$ cat src/rtl/lsu_pkg.sv
// Shared encodings, FSM state constants and lane helpers for the load/store unit.
package lsu_pkg;

    localparam int unsigned LANE_W = 32;

    // Access size encodings
    localparam logic [1:0] SIZE_B = 2'b00;
    localparam logic [1:0] SIZE_H = 2'b01;
    localparam logic [1:0] SIZE_W = 2'b10;

    // FSM states
    typedef logic [2:0] lsu_state_t;
    localparam lsu_state_t ST_IDLE    = 3'd0;
    localparam lsu_state_t ST_READ    = 3'd1;
    localparam lsu_state_t ST_CAPTURE = 3'd2;
    localparam lsu_state_t ST_WRITE   = 3'd3;
    localparam lsu_state_t ST_RESP    = 3'd4;

    // Pull the addressed byte/half out of a memory word and extend it to 32 bits
    function automatic logic [LANE_W-1:0] lane_extract(
        input logic [LANE_W-1:0] data,
        input logic [1:0]        size,
        input logic [1:0]        offset,
        input logic              is_unsigned
    );
        logic [7:0]        b;
        logic [15:0]       h;
        logic [LANE_W-1:0] r;
        case (offset)
            2'd0:    b = data[7:0];
            2'd1:    b = data[15:8];
            2'd2:    b = data[23:16];
            default: b = data[31:24];
        endcase
        h = offset[1] ? data[31:16] : data[15:0];
        case (size)
            SIZE_B:  r = is_unsigned ? {24'h0, b} : {{24{b[7]}}, b};
            SIZE_H:  r = is_unsigned ? {16'h0, h} : {{16{h[15]}}, h};
            default: r = data;
        endcase
        return r;
    endfunction

    // Replace the addressed byte/half of a memory word with right-justified store data
    function automatic logic [LANE_W-1:0] lane_merge(
        input logic [LANE_W-1:0] word,
        input logic [LANE_W-1:0] data,
        input logic [1:0]        size,
        input logic [1:0]        offset
    );
        logic [LANE_W-1:0] r;
        r = word;
        case (size)
            SIZE_B: begin
                case (offset)
                    2'd0:    r[7:0]   = data[7:0];
                    2'd1:    r[15:8]  = data[7:0];
                    2'd2:    r[23:16] = data[7:0];
                    default: r[31:24] = data[7:0];
                endcase
            end
            SIZE_H: begin
                if (offset[1]) r[31:16] = data[15:0];
                else           r[15:0]  = data[15:0];
            end
            default: r = data;
        endcase
        return r;
    endfunction

endpackage

$ cat src/rtl/lsu_align.sv
// Combinational lane logic: load extraction and sub-word store merge.
module lsu_align
    import lsu_pkg::*;
(
    input  logic [31:0] rd_word,
    input  logic [31:0] wr_data,
    input  logic [1:0]  size,
    input  logic [1:0]  offset,
    input  logic        is_unsigned,
    output logic [31:0] load_data_c,
    output logic [31:0] merge_data_c
);

    // Both lane results computed from the word currently returned by memory
    always_comb begin
        load_data_c  = lane_extract(rd_word, size, offset, is_unsigned);
        merge_data_c = lane_merge(rd_word, wr_data, size, offset);
    end

endmodule

$ cat src/rtl/load_store_unit.sv
// Memory-stage load/store unit in front of a word-addressed, level-sensitive data memory.
module load_store_unit
    import lsu_pkg::*;
#(
    parameter int unsigned DEPTH  = 64,
    parameter int unsigned ADDR_W = 32,
    parameter int unsigned DATA_W = 32
) (
    input  logic              clk,
    input  logic              rst_n,
    input  logic              req_valid,
    output logic              req_ready,
    input  logic              req_we,
    input  logic [1:0]        req_size,
    input  logic              req_unsigned,
    input  logic [ADDR_W-1:0] req_addr,
    input  logic [DATA_W-1:0] req_wdata,
    output logic              resp_valid,
    input  logic              resp_ready,
    output logic [DATA_W-1:0] resp_rdata,
    output logic              resp_err,
    output logic [ADDR_W-1:0] mem_addr,
    output logic              mem_read,
    output logic              mem_write,
    output logic [DATA_W-1:0] mem_wdata,
    input  logic [DATA_W-1:0] mem_rdata
);

    localparam logic [ADDR_W-1:0] DEPTH_WORDS = ADDR_W'(DEPTH);

    lsu_state_t        state_q,      state_d;
    logic              we_q,         we_d;
    logic [1:0]        size_q,       size_d;
    logic              uns_q,        uns_d;
    logic [1:0]        off_q,        off_d;
    logic [DATA_W-1:0] wdata_q,      wdata_d;
    logic              req_ready_q,  req_ready_d;
    logic              resp_valid_q, resp_valid_d;
    logic [DATA_W-1:0] resp_rdata_q, resp_rdata_d;
    logic              resp_err_q,   resp_err_d;
    logic [ADDR_W-1:0] mem_addr_q,   mem_addr_d;
    logic              mem_read_q,   mem_read_d;
    logic              mem_write_q,  mem_write_d;
    logic [DATA_W-1:0] mem_wdata_q,  mem_wdata_d;

    logic              req_err_c;
    logic [DATA_W-1:0] load_data_c;
    logic [DATA_W-1:0] merge_data_c;

    lsu_align u_align (
        .rd_word      (mem_rdata),
        .wr_data      (wdata_q),
        .size         (size_q),
        .offset       (off_q),
        .is_unsigned  (uns_q),
        .load_data_c  (load_data_c),
        .merge_data_c (merge_data_c)
    );

    // Reject illegal size, misalignment and word index beyond the memory
    always_comb begin
        req_err_c = 1'b0;
        if (req_size == 2'b11)                                  req_err_c = 1'b1;
        if (req_size == SIZE_H && req_addr[0])                  req_err_c = 1'b1;
        if (req_size == SIZE_W && (req_addr[1:0] != 2'b00))     req_err_c = 1'b1;
        if ((req_addr >> 2) >= DEPTH_WORDS)                     req_err_c = 1'b1;
    end

    // Next-state and registered-output logic
    always_comb begin
        state_d      = state_q;
        we_d         = we_q;
        size_d       = size_q;
        uns_d        = uns_q;
        off_d        = off_q;
        wdata_d      = wdata_q;
        resp_rdata_d = resp_rdata_q;
        resp_err_d   = resp_err_q;
        mem_addr_d   = mem_addr_q;
        mem_wdata_d  = mem_wdata_q;

        case (state_q)
            ST_IDLE: begin
                if (req_valid && req_ready_q) begin
                    we_d        = req_we;
                    size_d      = req_size;
                    uns_d       = req_unsigned;
                    off_d       = req_addr[1:0];
                    wdata_d     = req_wdata;
                    mem_addr_d  = req_addr >> 2;
                    mem_wdata_d = req_wdata;
                    if (req_err_c) begin
                        state_d      = ST_RESP;
                        resp_err_d   = 1'b1;
                        resp_rdata_d = '0;
                    end else if (req_we && req_size == SIZE_W) begin
                        state_d = ST_WRITE;
                    end else begin
                        state_d = ST_READ;
                    end
                end
            end
            ST_READ: begin
                state_d = ST_CAPTURE;
            end
            ST_CAPTURE: begin
                // Memory word is sampled here; only the merged write data moves outside IDLE
                if (we_q) begin
                    state_d     = ST_WRITE;
                    mem_wdata_d = merge_data_c;
                end else begin
                    state_d      = ST_RESP;
                    resp_rdata_d = load_data_c;
                    resp_err_d   = 1'b0;
                end
            end
            ST_WRITE: begin
                state_d      = ST_RESP;
                resp_rdata_d = '0;
                resp_err_d   = 1'b0;
            end
            ST_RESP: begin
                if (resp_ready) state_d = ST_IDLE;
            end
            default: begin
                state_d = ST_IDLE;
            end
        endcase

        req_ready_d  = (state_d == ST_IDLE);
        resp_valid_d = (state_d == ST_RESP);
        mem_read_d   = (state_d == ST_READ) || (state_d == ST_CAPTURE);
        mem_write_d  = (state_d == ST_WRITE);
    end

    // State and output registers; reset aborts any operation and drops mem_write at once
    always_ff @(posedge clk or negedge rst_n) begin
        if (!rst_n) begin
            state_q      <= ST_IDLE;
            we_q         <= 1'b0;
            size_q       <= 2'b00;
            uns_q        <= 1'b0;
            off_q        <= 2'b00;
            wdata_q      <= '0;
            req_ready_q  <= 1'b1;
            resp_valid_q <= 1'b0;
            resp_rdata_q <= '0;
            resp_err_q   <= 1'b0;
            mem_addr_q   <= '0;
            mem_read_q   <= 1'b0;
            mem_write_q  <= 1'b0;
            mem_wdata_q  <= '0;
        end else begin
            state_q      <= state_d;
            we_q         <= we_d;
            size_q       <= size_d;
            uns_q        <= uns_d;
            off_q        <= off_d;
            wdata_q      <= wdata_d;
            req_ready_q  <= req_ready_d;
            resp_valid_q <= resp_valid_d;
            resp_rdata_q <= resp_rdata_d;
            resp_err_q   <= resp_err_d;
            mem_addr_q   <= mem_addr_d;
            mem_read_q   <= mem_read_d;
            mem_write_q  <= mem_write_d;
            mem_wdata_q  <= mem_wdata_d;
        end
    end

    assign req_ready  = req_ready_q;
    assign resp_valid = resp_valid_q;
    assign resp_rdata = resp_rdata_q;
    assign resp_err   = resp_err_q;
    assign mem_addr   = mem_addr_q;
    assign mem_read   = mem_read_q;
    assign mem_write  = mem_write_q;
    assign mem_wdata  = mem_wdata_q;

endmodule

$ cat config.mk
export PLATFORM = asap7
export DESIGN_NAME = load_store_unit
export DESIGN_NICKNAME = d
export VERILOG_FILES = /design/src/rtl/lsu_pkg.sv /design/src/rtl/lsu_align.sv /design/src/rtl/load_store_unit.sv
export SDC_FILE = /design/constraint.sdc
export NUM_CORES = 1
export LEC_CHECK = 0
export BUFFER_PORTS_ARGS = -buffer_cell BUFx2_ASAP7_75t_R
export CORE_MARGIN = 2.5
export CORE_UTILIZATION = 40
export CORNER = BC
export DETAILED_ROUTE_END_ITERATION = 12
export PLACE_DENSITY_LB_ADDON = 0.1
export REMOVE_ABC_BUFFERS = 1
export SYNTH_ARGS = -nofsm -noshare
export SYNTH_HDL_FRONTEND = slang
export SYNTH_SLANG_ARGS = --single-unit
$ cat constraint.sdc
# times in ps, capacitances in fF
create_clock -name clk -period 230 [get_ports clk]
set_input_delay 34.5 -clock clk [delete_from_list [all_inputs] [get_ports clk]]
set_output_delay 34.5 -clock clk [all_outputs]
set_load 0.5 [all_outputs]
==> out/metrics.csv, run 1 <==
metric,value,unit
outcome,completed,
Net Switching,1.89,mW
maximum clock path buffer count,2,
"Req. time, crit path",277,ps
sequential fraction of the synthesis area,45.0,%
register bit total from synthesis,139,
"Max stage delay cell, worst path",DFFASRHQNx1,
wl on M2,1300,µm
vias in the first global route,8823,
vias per cell,7.02,
Crit Path Max Fanout,31,
later-pin clock latency in the skew report,64,ps
gr usage total,8.67,%
DRT Pass-1 Iters,4,
fraction of layout cells with a size suffix above 1,42.3,%
internal power,2.87,mW
Port Buf Inserts,202,
GP Congestion,0.566,
I/O pins,205,
Root Buffer,BUFx4,
WL/cell,2.52,µm
M3 WL,1640,µm
"Arr. time, crit path",272,ps
Tmin final,225,ps
switching share of total power,39.7,%
DR WL M4,437,µm
Final setup violation count,0,
area delta synth->final,32.1,%
die width,22.1,µm
clock network power share,18.9,%
Synth Warn #,1,
via count,10100,
syn avg cell area,0.137,µm²
Worst VDD drop,8.66,mV
slew margin rel.,60.4,%
total chip power,4.76,mW
die height,22.1,µm
die area,489,µm²
CP endpoint kind,flop,
pwr dens,30800,mW/mm²
Layout Nets,1404,
Cell variety after synth,32,
Routed WL,3620,µm
CTS H-tree lvls,4,
RSZ-0062 raised after global routing,no,
Slew @ Worst Pin,127,ps
maximum clock rate,4.45,GHz
Max Cap Viol,0,
Post-Syn Instances,858,
initial core utilization,41.0,%
worst path cell trace,NAND2x1 > NOR2x2 > BUFx6f > OA211x2 > OA21x2 > OAI22x1,
DRC viols,0,
leakage dissipation,76.4,nW
final slew viol count,0,
Core ar.,286,µm²
CP peak stage delay,60,ps
Site Rows,62,
Final Non-Filler Cells,1437,
multi-input logic area,53.2,µm²
DRT iter0 DRCs,271,
Main synth FF type,DFFASRHQNx1,
Clock Sinks,139,
Clock Pin Slew Worst Setup and Hold Paths,14,ps
hold_ws,2.52,ps
startpoint types,flop,
asr flop ratio synth,100,%
placed insts,1297,
hold crit path type,in2reg,
Crit Path Class,reg2reg,
"antenna viol nets, final",0,
fillcell total,1705,
CTS tree,built,
FF+latch area,52.7,µm²
first-pass GRT wire length,5270,µm
TritonCTS buffer count,17,
total gr overflow,0,
Diodes inserted,0,
Setup Skew,4.46,ps
Reg power frac,31.9,%
combinational group share of total power,49.2,%
Hold Fails Final Rpt,0,
Tcrit/Tclk final,97.8,%
DP HPWL,2690,µm
synthesized area,117,µm²
largest net degree at the start of global routing,102,
-- power by group through the flow --
stage               registers (mW)  clock network (mW)  logic, mW
floorplan                     1.59                   0       1.65
global placement              1.54                   0       2.26
detailed placement            1.54                   0       2.27
CTS                           1.52               0.910       2.34
global route                  1.54               0.939       2.46
finish                        1.52               0.900       2.34
-- registers in the layout, indices dropped and copies added, names as in the netlist --
signal	cells
mem_read	1
uns_q	1
req_ready	1
mem_addr	30
off_q	2
wdata_q	32
state_q	2
mem_write	1
resp_valid	1
we_q	1
resp_rdata	32
resp_err	1
mem_wdata	32
size_q	2
-- worst max-delay path: cells and delay by family, from the launching register on --
kind	cells	cell delay [ps]
flip-flops	1	60
buffers and inverters	1	22
AO/OA/AOI/OAI	3	68
AND/OR/NAND/NOR	2	43
-- stage by stage --
stage                     utilization, %  cell area, µm²  setup slack (ps)  setup TNS (ps)
after floorplan                        -             118              -393          -24833
final                               54.2             155              5.11               0
after CTS                           54.1             155             0.726               0
after detailed placement            49.4             141             -6.87           -90.0
after global routing                54.2             155              4.02               0
after global placement              49.4             141             -4.19           -51.0
-- metal layers --
layer / vias up / GRT usage (%)
M3: 701 / 16.6
M2: 5536 / 19.0
M5: 2 / 3.65
M7: - / 0
M1: 3669 / -
M4: 176 / 3.36
M6: 0 / 0
-- layout make-up --
cell class / instances / share of cell area, %
Inverter: 144 / 4.07
Sequential cell: 139 / 34.0
Tap cell: 124 / 2.34
Timing Repair Buffer: 350 / 17.6
Clock inverter: 14 / 1.26
Multi-Input combinational cell: 507 / 34.4
Clock buffer: 18 / 2.29
Tie cell: 141 / 3.98
-- synth_stat cells (20+ instances only) --
master / instances / share of area, %
OAI22x1: 56 / 7.0
OR3x1: 20 / 1.5
OA21x2: 41 / 3.6
NOR2x1: 35 / 2.6
BUFx2: 56 / 3.5
AND2x2: 38 / 2.8
OA211x2: 65 / 6.5
INVx1: 144 / 5.4
OAI21x1: 40 / 4.0
AO21x1: 110 / 8.2
NAND2x1: 43 / 3.2
DFFASRHQNx1: 139 / 45
-- final timing paths --
check	from	end	cells after the start	slack (ps)
max in group asynchronous	rst_n	wdata_q[27]$_DFFE_PN0P_	5	156
min	mem_rdata[7]	mem_wdata[7]$_DFFE_PN0P_	4	3
min in group asynchronous	rst_n	req_ready$_DFF_PN1_	4	5
max reg2reg	resp_valid$_DFF_PN0_	mem_wdata[30]$_DFFE_PN0P_	6	5
max	resp_valid$_DFF_PN0_	mem_wdata[30]$_DFFE_PN0P_	6	5
min reg2reg	resp_rdata[5]$_DFFE_PN0P_	resp_rdata[5]$_DFFE_PN0P_	1	39
-- cells by family (layout without fill, tap and decap cells) --
kind of cell	Yosys count	in the layout	synth area share, %
compound gates	336	336	32.1
buf+inv	211	526	9.90
flops	139	139	45.0
other cells	2	141	0.0747
simple gates	170	171	13.0
-- cell usage in the layout, fill, tap and decap left out, drive strengths merged --
cell | synthesis | final
OAI22 | 56 | 56
OR4 | 7 | 7
INV | 144 | 155
CKINVDC | 0 | 3
AND2 | 38 | 38
AO21 | 110 | 110
OAI21 | 40 | 40
NAND2 | 43 | 43
OA21 | 41 | 41
NOR2 | 36 | 36
AO221 | 7 | 7
AOI211 | 1 | 1
OA211 | 65 | 65
AO22 | 1 | 1
NOR3 | 1 | 1
TIELO | 1 | 2
OA22 | 3 | 3
AND5 | 1 | 1
TIEHI | 1 | 139
OR3 | 20 | 20
AO32 | 10 | 10
AO222 | 1 | 1
AND3 | 3 | 3
OR5 | 3 | 4
DFFASRHQN | 139 | 139
OR2 | 18 | 18
AO211 | 1 | 1
BUF | 67 | 368
-- what timing repair did --
action                     in CTS  in global routing
hold endpoints to repair      130                  0
hold buffers                  105                  0
setup buffers                   2                  0
setup endpoints to repair      24                 32
cloned                          0                  1
gates resized for setup         1                  1
pin swaps                       0                  1
Note: power is estimated with default switching activity, not from simulation.
==> run 2: changes to the inputs <==
--- a/config.mk
+++ b/config.mk
@@ -5,6 +5,7 @@
 export SDC_FILE = /design/constraint.sdc
 export NUM_CORES = 1
 export LEC_CHECK = 0
+export ABC_AREA = 1
 export BUFFER_PORTS_ARGS = -buffer_cell BUFx2_ASAP7_75t_R
 export CORE_MARGIN = 2.5
 export CORE_UTILIZATION = 40
@@ -14,4 +15,6 @@
 export REMOVE_ABC_BUFFERS = 1
 export SYNTH_ARGS = -nofsm -noshare
 export SYNTH_HDL_FRONTEND = slang
+export SYNTH_HIERARCHICAL = 1
+export SYNTH_MINIMUM_KEEP_SIZE = 0
 export SYNTH_SLANG_ARGS = --single-unit
==> out/metrics.csv, run 2 <==
metric,value,unit,change
TritonCTS buffer count,17,,unchanged
startpoint types,flop,,
vias in the first global route,9876,,+12%
maximum clock path buffer count,2,,unchanged
clock network power share,16.9,%,-2.0 points
die height,23.1,µm,+4.6%
PnR worst setup slack,6.30,ps,+1.19 ps
Port Buf Inserts,202,,unchanged
first-pass GRT wire length,5720,µm,+8.6%
most frequent cells in the layout,"BUFx2 (277), INVx1 (187), AO21x1 (184)",,
Crit Path Class,reg2reg,,
FF+latch area,52.7,µm²,unchanged
internal power,3.07,mW,+7.1%
Setup Skew,4.73,ps,+0.270 ps
Reg power frac,25.8,%,-6.1 points
final slew viol count,0,,unchanged
DRC viols,0,,unchanged
Cell variety after synth,27,,-16%
worst reg2reg path depth,11,,+5
syn avg cell area,0.124,µm²,-9.5%
worst hold stages,5,,+1
Site Rows,66,,+6.5%
Hold Fails Final Rpt,0,,unchanged
total chip power,5.44,mW,+14%
Crit Path Max Fanout,22,,-29%
combinational group share of total power,57.2,%,+8.0 points
Post-synth top cells,"INVx1 (188), AO21x1 (184), DFFASRHQNx1 (139)",,
Layout Nets,1575,,+12%
via count,10800,,+6.7%
Routed WL,3860,µm,+6.5%
largest cells by area after synthesis,"DFFASRHQNx1 (40%), AO21x1 (12%), OAI21x1 (8.2%)",,
leakage dissipation,82.3,nW,+7.7%
Worst VDD drop,8.99,mV,+3.9%
total gr overflow,0,,unchanged
switching share of total power,43.5,%,+3.8 points
top-count cell post-synth,INVx1,,
Yosys top cell by area,DFFASRHQNx1,,
slew margin rel.,63.4,%,+2.9 points
register bit total from synthesis,139,,unchanged
Post-Place Setup Slack,11.1,ps,+18.0 ps
Clock Sinks,139,,unchanged
CP endpoint kind,flop,,
RSZ-0062 raised after global routing,no,,
DRT Pass-1 Iters,4,,unchanged
Post-Syn Instances,1065,,+24%
synthesized area,132,µm²,+12%
sequential fraction of the synthesis area,40.0,%,-4.9 points
Slew @ Worst Pin,117,ps,-9.41 ps
Final setup violation count,0,,unchanged
CTS tree,built,,
pwr dens,33000,mW/mm²,+7.2%
Max Cap Viol,0,,unchanged
largest net degree at the start of global routing,69,,-32%
Tmin final,224,ps,-1.19 ps
maximum clock rate,4.47,GHz,+0.53%
initial core utilization,40.8,%,-0.20 points
I/O pins,205,,unchanged
DP HPWL,2880,µm,+7.0%
Main synth FF type,DFFASRHQNx1,,
hold crit path type,in2reg,,
GP Congestion,0.561,,-0.76%
outcome,completed,,
Diodes inserted,0,,unchanged
fraction of layout cells with a size suffix above 1,27.1,%,-15 points
Root Buffer,BUFx4,,
"most common cell after layout, fill and taps aside",BUFx2,,
later-pin clock latency in the skew report,65,ps,about the same
Clock Pin Slew Worst Setup and Hold Paths,12,ps,-2 ps
CTS H-tree lvls,4,,unchanged
fillcell total,1949,,+14%
multi-input logic area,63.7,µm²,+20%
gr usage total,8.57,%,-0.10 points
vias per cell,6.66,,-5.1%
Tcrit/Tclk final,97.3,%,-0.52 points
hold_ws,2.88,ps,+0.359 ps
die area,535,µm²,+9.5%
"Arr. time, crit path",272,ps,about the same
"antenna viol nets, final",0,,unchanged
die width,23.1,µm,+4.6%
Core ar.,322,µm²,+13%
area delta synth->final,25.5,%,
DRT iter0 DRCs,316,,+17%
post-synth top area share,40.0,%,-4.9 points
asr flop ratio synth,100,%,unchanged
"Req. time, crit path",278,ps,about the same
Net Switching,2.37,mW,+25%
WL/cell,2.39,µm,-5.3%
Synth Warn #,33,,+32
## run 2: cell types whose count changed after synthesis, moves of 53 or more
cell / before / now
OAI22x1: 56 / 0
OAI21x1: 40 / 93
AND3x1: 3 / 98
AO21x1: 110 / 184
NAND2x1: 43 / 118
OA211x2: 65 / 0
## run 2: worst paths after layout
kind	start	end	slack, ps
max reg2reg	off_q[1]$_DFFE_PN0P_	resp_rdata[22]$_DFFE_PN0P_	6
min	mem_rdata[4]	resp_rdata[4]$_DFFE_PN0P_	3
max	off_q[1]$_DFFE_PN0P_	resp_rdata[22]$_DFFE_PN0P_	6
min reg2reg	resp_rdata[12]$_DFFE_PN0P_	resp_rdata[12]$_DFFE_PN0P_	38
max in group asynchronous	rst_n	resp_err$_DFFE_PN0P_	155
min in group asynchronous	rst_n	req_ready$_DFF_PN1_	7
## run 2: area by class of cell
cell class | count | area share, %
clock buffer | 20 | 2.37
clock inverter | 12 | 0.645
inverter | 191 | 5.12
multi-input combinational | 657 | 38.6
sequential | 139 | 31.9
tap | 132 | 2.33
tie | 141 | 3.74
timing repair buffer | 324 | 15.3
## run 2: critical path: stages, from the launching register on
cell         delay [ps]
DFFASRHQNx1          42
INVx2                11
BUFx10               21
NAND2x2              15
BUFx3                21
OAI21x1               9
INVx1                12
AOI21x1              11
BUFx6f               21
OAI21x1              13
NAND2x1              10
OAI21x1               8
## run 2: per-stage QoR
stage | instances | util, % | instance area (µm²) | TNS [ps]
global placement | 1506 | 47.9 | 154 | 0
finish | 1616 | 51.2 | 165 | 0
CTS | 1611 | 51.1 | 165 | 0
detailed placement | 1506 | 47.9 | 154 | 0
floorplan | 1127 | - | 131 | -22396
global route | 1616 | 51.2 | 165 | 0
## run 2: timing repair
item                                    in CTS  in global routing
hold buffers                                73                  2
hold endpoints to repair                   121                  2
setup buffers                                0                  2
resized for setup                            0                  2
endpoints found under the setup margin       0                 20
## run 2: kinds of logic (layout without fill, tap and decap cells)
group,after synthesis,after routing,synth area share (%)
compound gates,337,337,26.6
simple gates,318,319,21.6
buf+inv,268,547,11.5
flops,139,139,40.0
other cells,2,141,0.0665
xor+xnor,1,1,0.122
## run 2: power by group through the flow
stage | clock network, mW | logic, mW | registers (mW)
after detailed placement | 0 | 3.08 | 1.42
after CTS | 0.934 | 3.12 | 1.41
after global routing | 0.962 | 3.29 | 1.42
final | 0.922 | 3.11 | 1.41
after floorplan | 0 | 2.37 | 1.41
after global placement | 0 | 3.08 | 1.42
## run 2: routing by layer
layer	vias up	GRT usage, %	wire, µm
M7	-	0	0
M6	0	0	0
M5	0	2.80	187
M4	137	3.80	412
M3	629	16.5	1780
M2	5907	18.9	1490
M1	4086	-	-
==> run 3: changes to the inputs <==
==> constraint.sdc (replaced) <==
# times in ps, capacitances in fF
create_clock -name clk -period 230 [get_ports clk]
set_input_delay 11.5 -clock clk [delete_from_list [all_inputs] [get_ports clk]]
set_output_delay 11.5 -clock clk [all_outputs]
set_load 0.5 [all_outputs]
==> out/metrics.csv, run 3 (synthesis gave the netlist of run 2 again) <==
metric,value,unit,change
outcome,completed,,
Worst R2R End,resp_rdata[13]$_DFFE_PN0P_,,
first-pass GRT wire length,6160,µm,+7.6%
"Max stage delay cell, worst path",DFFASRHQNx1,,
"antenna viol nets, final",0,,unchanged
maximum clock rate,4.46,GHz,-0.21%
"most common cell after layout, fill and taps aside",BUFx2,,
Setup TNS,0,ps,unchanged
Reg power frac,24.7,%,-1.1 points
CTS tree,built,,
combinational group share of total power,59.1,%,+1.9 points
Net Switching,2.45,mW,+3.6%
Crit Path Max Fanout,9,,-59%
"most used cell, CP",OAI21x1,,
Final Non-Filler Cells,1855,,+15%
DP HPWL,2930,µm,+1.9%
Layout Nets,1814,,+15%
CP top delay family,buffers and inverters,,
multi-input logic area,63.8,µm²,+0.18%
worst hold stages,7,,+2
area delta synth->final,38.7,%,
DRT Pass-1 Iters,4,,unchanged
CP peak stage delay,40,ps,-2 ps
hold_ws,1.00,ps,-1.88 ps
CP Depth,10,,-1
fillcell total,1961,,+0.62%
Clock Sinks,139,,unchanged
flop-to-flop setup slack,6,ps,about the same
worst path cell trace,INVx1 > BUFx3 > NAND2x2 > BUFx3 > OAI21x1 > INVx1 > NAND2x1 > OAI21x1 > NAND2x1 > OAI21x1,,
Setup Skew,5.16,ps,+0.433 ps
Tcrit/Tclk final,97.5,%,+0.20 points
GP Congestion,0.564,,+0.41%
maximum clock path buffer count,2,,unchanged
RR Startpoint,off_q[0]$_DFFE_PN0P_,,
DRT iter0 DRCs,216,,-32%
initial core utilization,40.8,%,unchanged
final slew viol count,0,,unchanged
WL/cell,2.20,µm,-7.7%
clock network power share,16.2,%,-0.7 points
Max Cap Viol,0,,unchanged
pwr dens,31200,mW/mm²,-5.3%
Worst VDD drop,10.1,mV,+13%
leakage dissipation,93.7,nW,+14%
total gr overflow,0,,unchanged
most frequent cells in the layout,"BUFx2 (516), INVx1 (187), AO21x1 (184)",,
vias per cell,6.45,,-3.1%
die area,535,µm²,unchanged
switching share of total power,43.1,%,-0.41 points
Critical path buffers and inverters,4,,-1
largest net degree at the start of global routing,69,,unchanged
CTS H-tree lvls,4,,unchanged
FF+latch area,52.7,µm²,unchanged
vias in the first global route,11200,,+13%
I/O pins,205,,unchanged
Diodes inserted,0,,unchanged
crit path from,off_q[0]$_DFFE_PN0P_,,
"Req. time, crit path",285,ps,+7 ps
Crit Path Class,reg2reg,,
fraction of layout cells with a size suffix above 1,37.3,%,+10 points
Hold EP,resp_rdata[10]$_DFFE_PN0P_,,
RSZ-0062 raised after global routing,yes,,
Port Buf Inserts,202,,unchanged
TritonCTS buffer count,17,,unchanged
slew margin rel.,59.6,%,-3.8 points
worst reg2reg path depth,10,,-1
Root Buffer,BUFx4,,
Clock Pin Slew Worst Setup and Hold Paths,16,ps,+4 ps
die width,23.1,µm,unchanged
via count,12000,,+11%
internal power,3.24,mW,+5.4%
Slew @ Worst Pin,129,ps,+12.2 ps
startpoint types,flop,,
later-pin clock latency in the skew report,65,ps,about the same
Hold Startpoint,mem_rdata[10],,
placed insts,1509,,+0.20%
Tmin final,224,ps,+0.462 ps
Site Rows,66,,unchanged
Routed WL,4090,µm,+6.0%
Final setup violation count,0,,unchanged
DRC viols,0,,unchanged
die height,23.1,µm,unchanged
Hold Fails Final Rpt,0,,unchanged
gr usage total,9.11,%,+0.53 points
"Arr. time, crit path",279,ps,+8 ps
hold crit path type,in2reg,,
Core ar.,322,µm²,unchanged
CP endpoint kind,flop,,
==> run 3: layer usage <==
metal	track usage, %	wire, µm	vias up
M1	-	-	4564
M2	19.5	1550	6561
M3	18.2	1930	709
M4	3.97	438	139
M5	2.84	175	0
M6	0	0	0
M7	0	0	-
==> run 3: worst reg2reg max path, stage delays in order, from the launching register on <==
cell,delay [ps]
DFFASRHQNx1,40
INVx1,20
BUFx3,25
NAND2x2,8
BUFx3,20
OAI21x1,11
INVx1,11
NAND2x1,39
OAI21x1,19
NAND2x1,15
OAI21x1,10
==> run 3: metrics by stage <==
stage	cell area, µm²	util [%]	total power, mW	setup WS (ps)
after global placement	154	47.9	4.50	10.7
after floorplan	131	-	3.78	-257
final	183	56.6	5.69	5.84
after global routing	183	56.6	5.92	-0.224
after CTS	182	56.4	5.67	5.71
after detailed placement	154	47.9	4.51	10.0
==> run 3: cell type report <==
class	count	area share (%)
Inverter	191	4.63
Timing Repair Buffer	563	23.3
Clock inverter	11	0.567
Sequential cell	139	28.9
Tap cell	132	2.11
Clock buffer	21	2.15
Multi-Input combinational cell	657	35.0
Tie cell	141	3.38
==> run 3: worst max-delay path by stage <==
stage          slack (ps)                          to
2_1_floorplan        -257          mem_read$_DFF_PN0_
3_3_place_gp           11    mem_wdata[6]$_DFFE_PN0P_
3_5_place_dp           10    mem_wdata[5]$_DFFE_PN0P_
4_1_cts                 6   resp_rdata[1]$_DFFE_PN0P_
5_1_grt              -0.2  resp_rdata[29]$_DFFE_PN0P_
6_report                6  resp_rdata[13]$_DFFE_PN0P_
==> run 3: repair_timing <==
| item | 4_1_cts | 5_1_grt |
|---|---|---|
| hold buffers | 309 | 4 |
| setup buffers | 0 | 0 |
| setup endpoints to repair | 0 | 37 |
| endpoints found under the hold margin | 171 | 4 |
| gates resized for setup | 0 | 6 |
==> run 3: power groups by stage <==
stage | Clock [mW] | Sequential [mW] | Combinational (mW)
finish | 0.922 | 1.41 | 3.36
global route | 0.959 | 1.42 | 3.54
CTS | 0.931 | 1.41 | 3.33
detailed placement | 0 | 1.42 | 3.08
global placement | 0 | 1.42 | 3.07
floorplan | 0 | 1.41 | 2.37
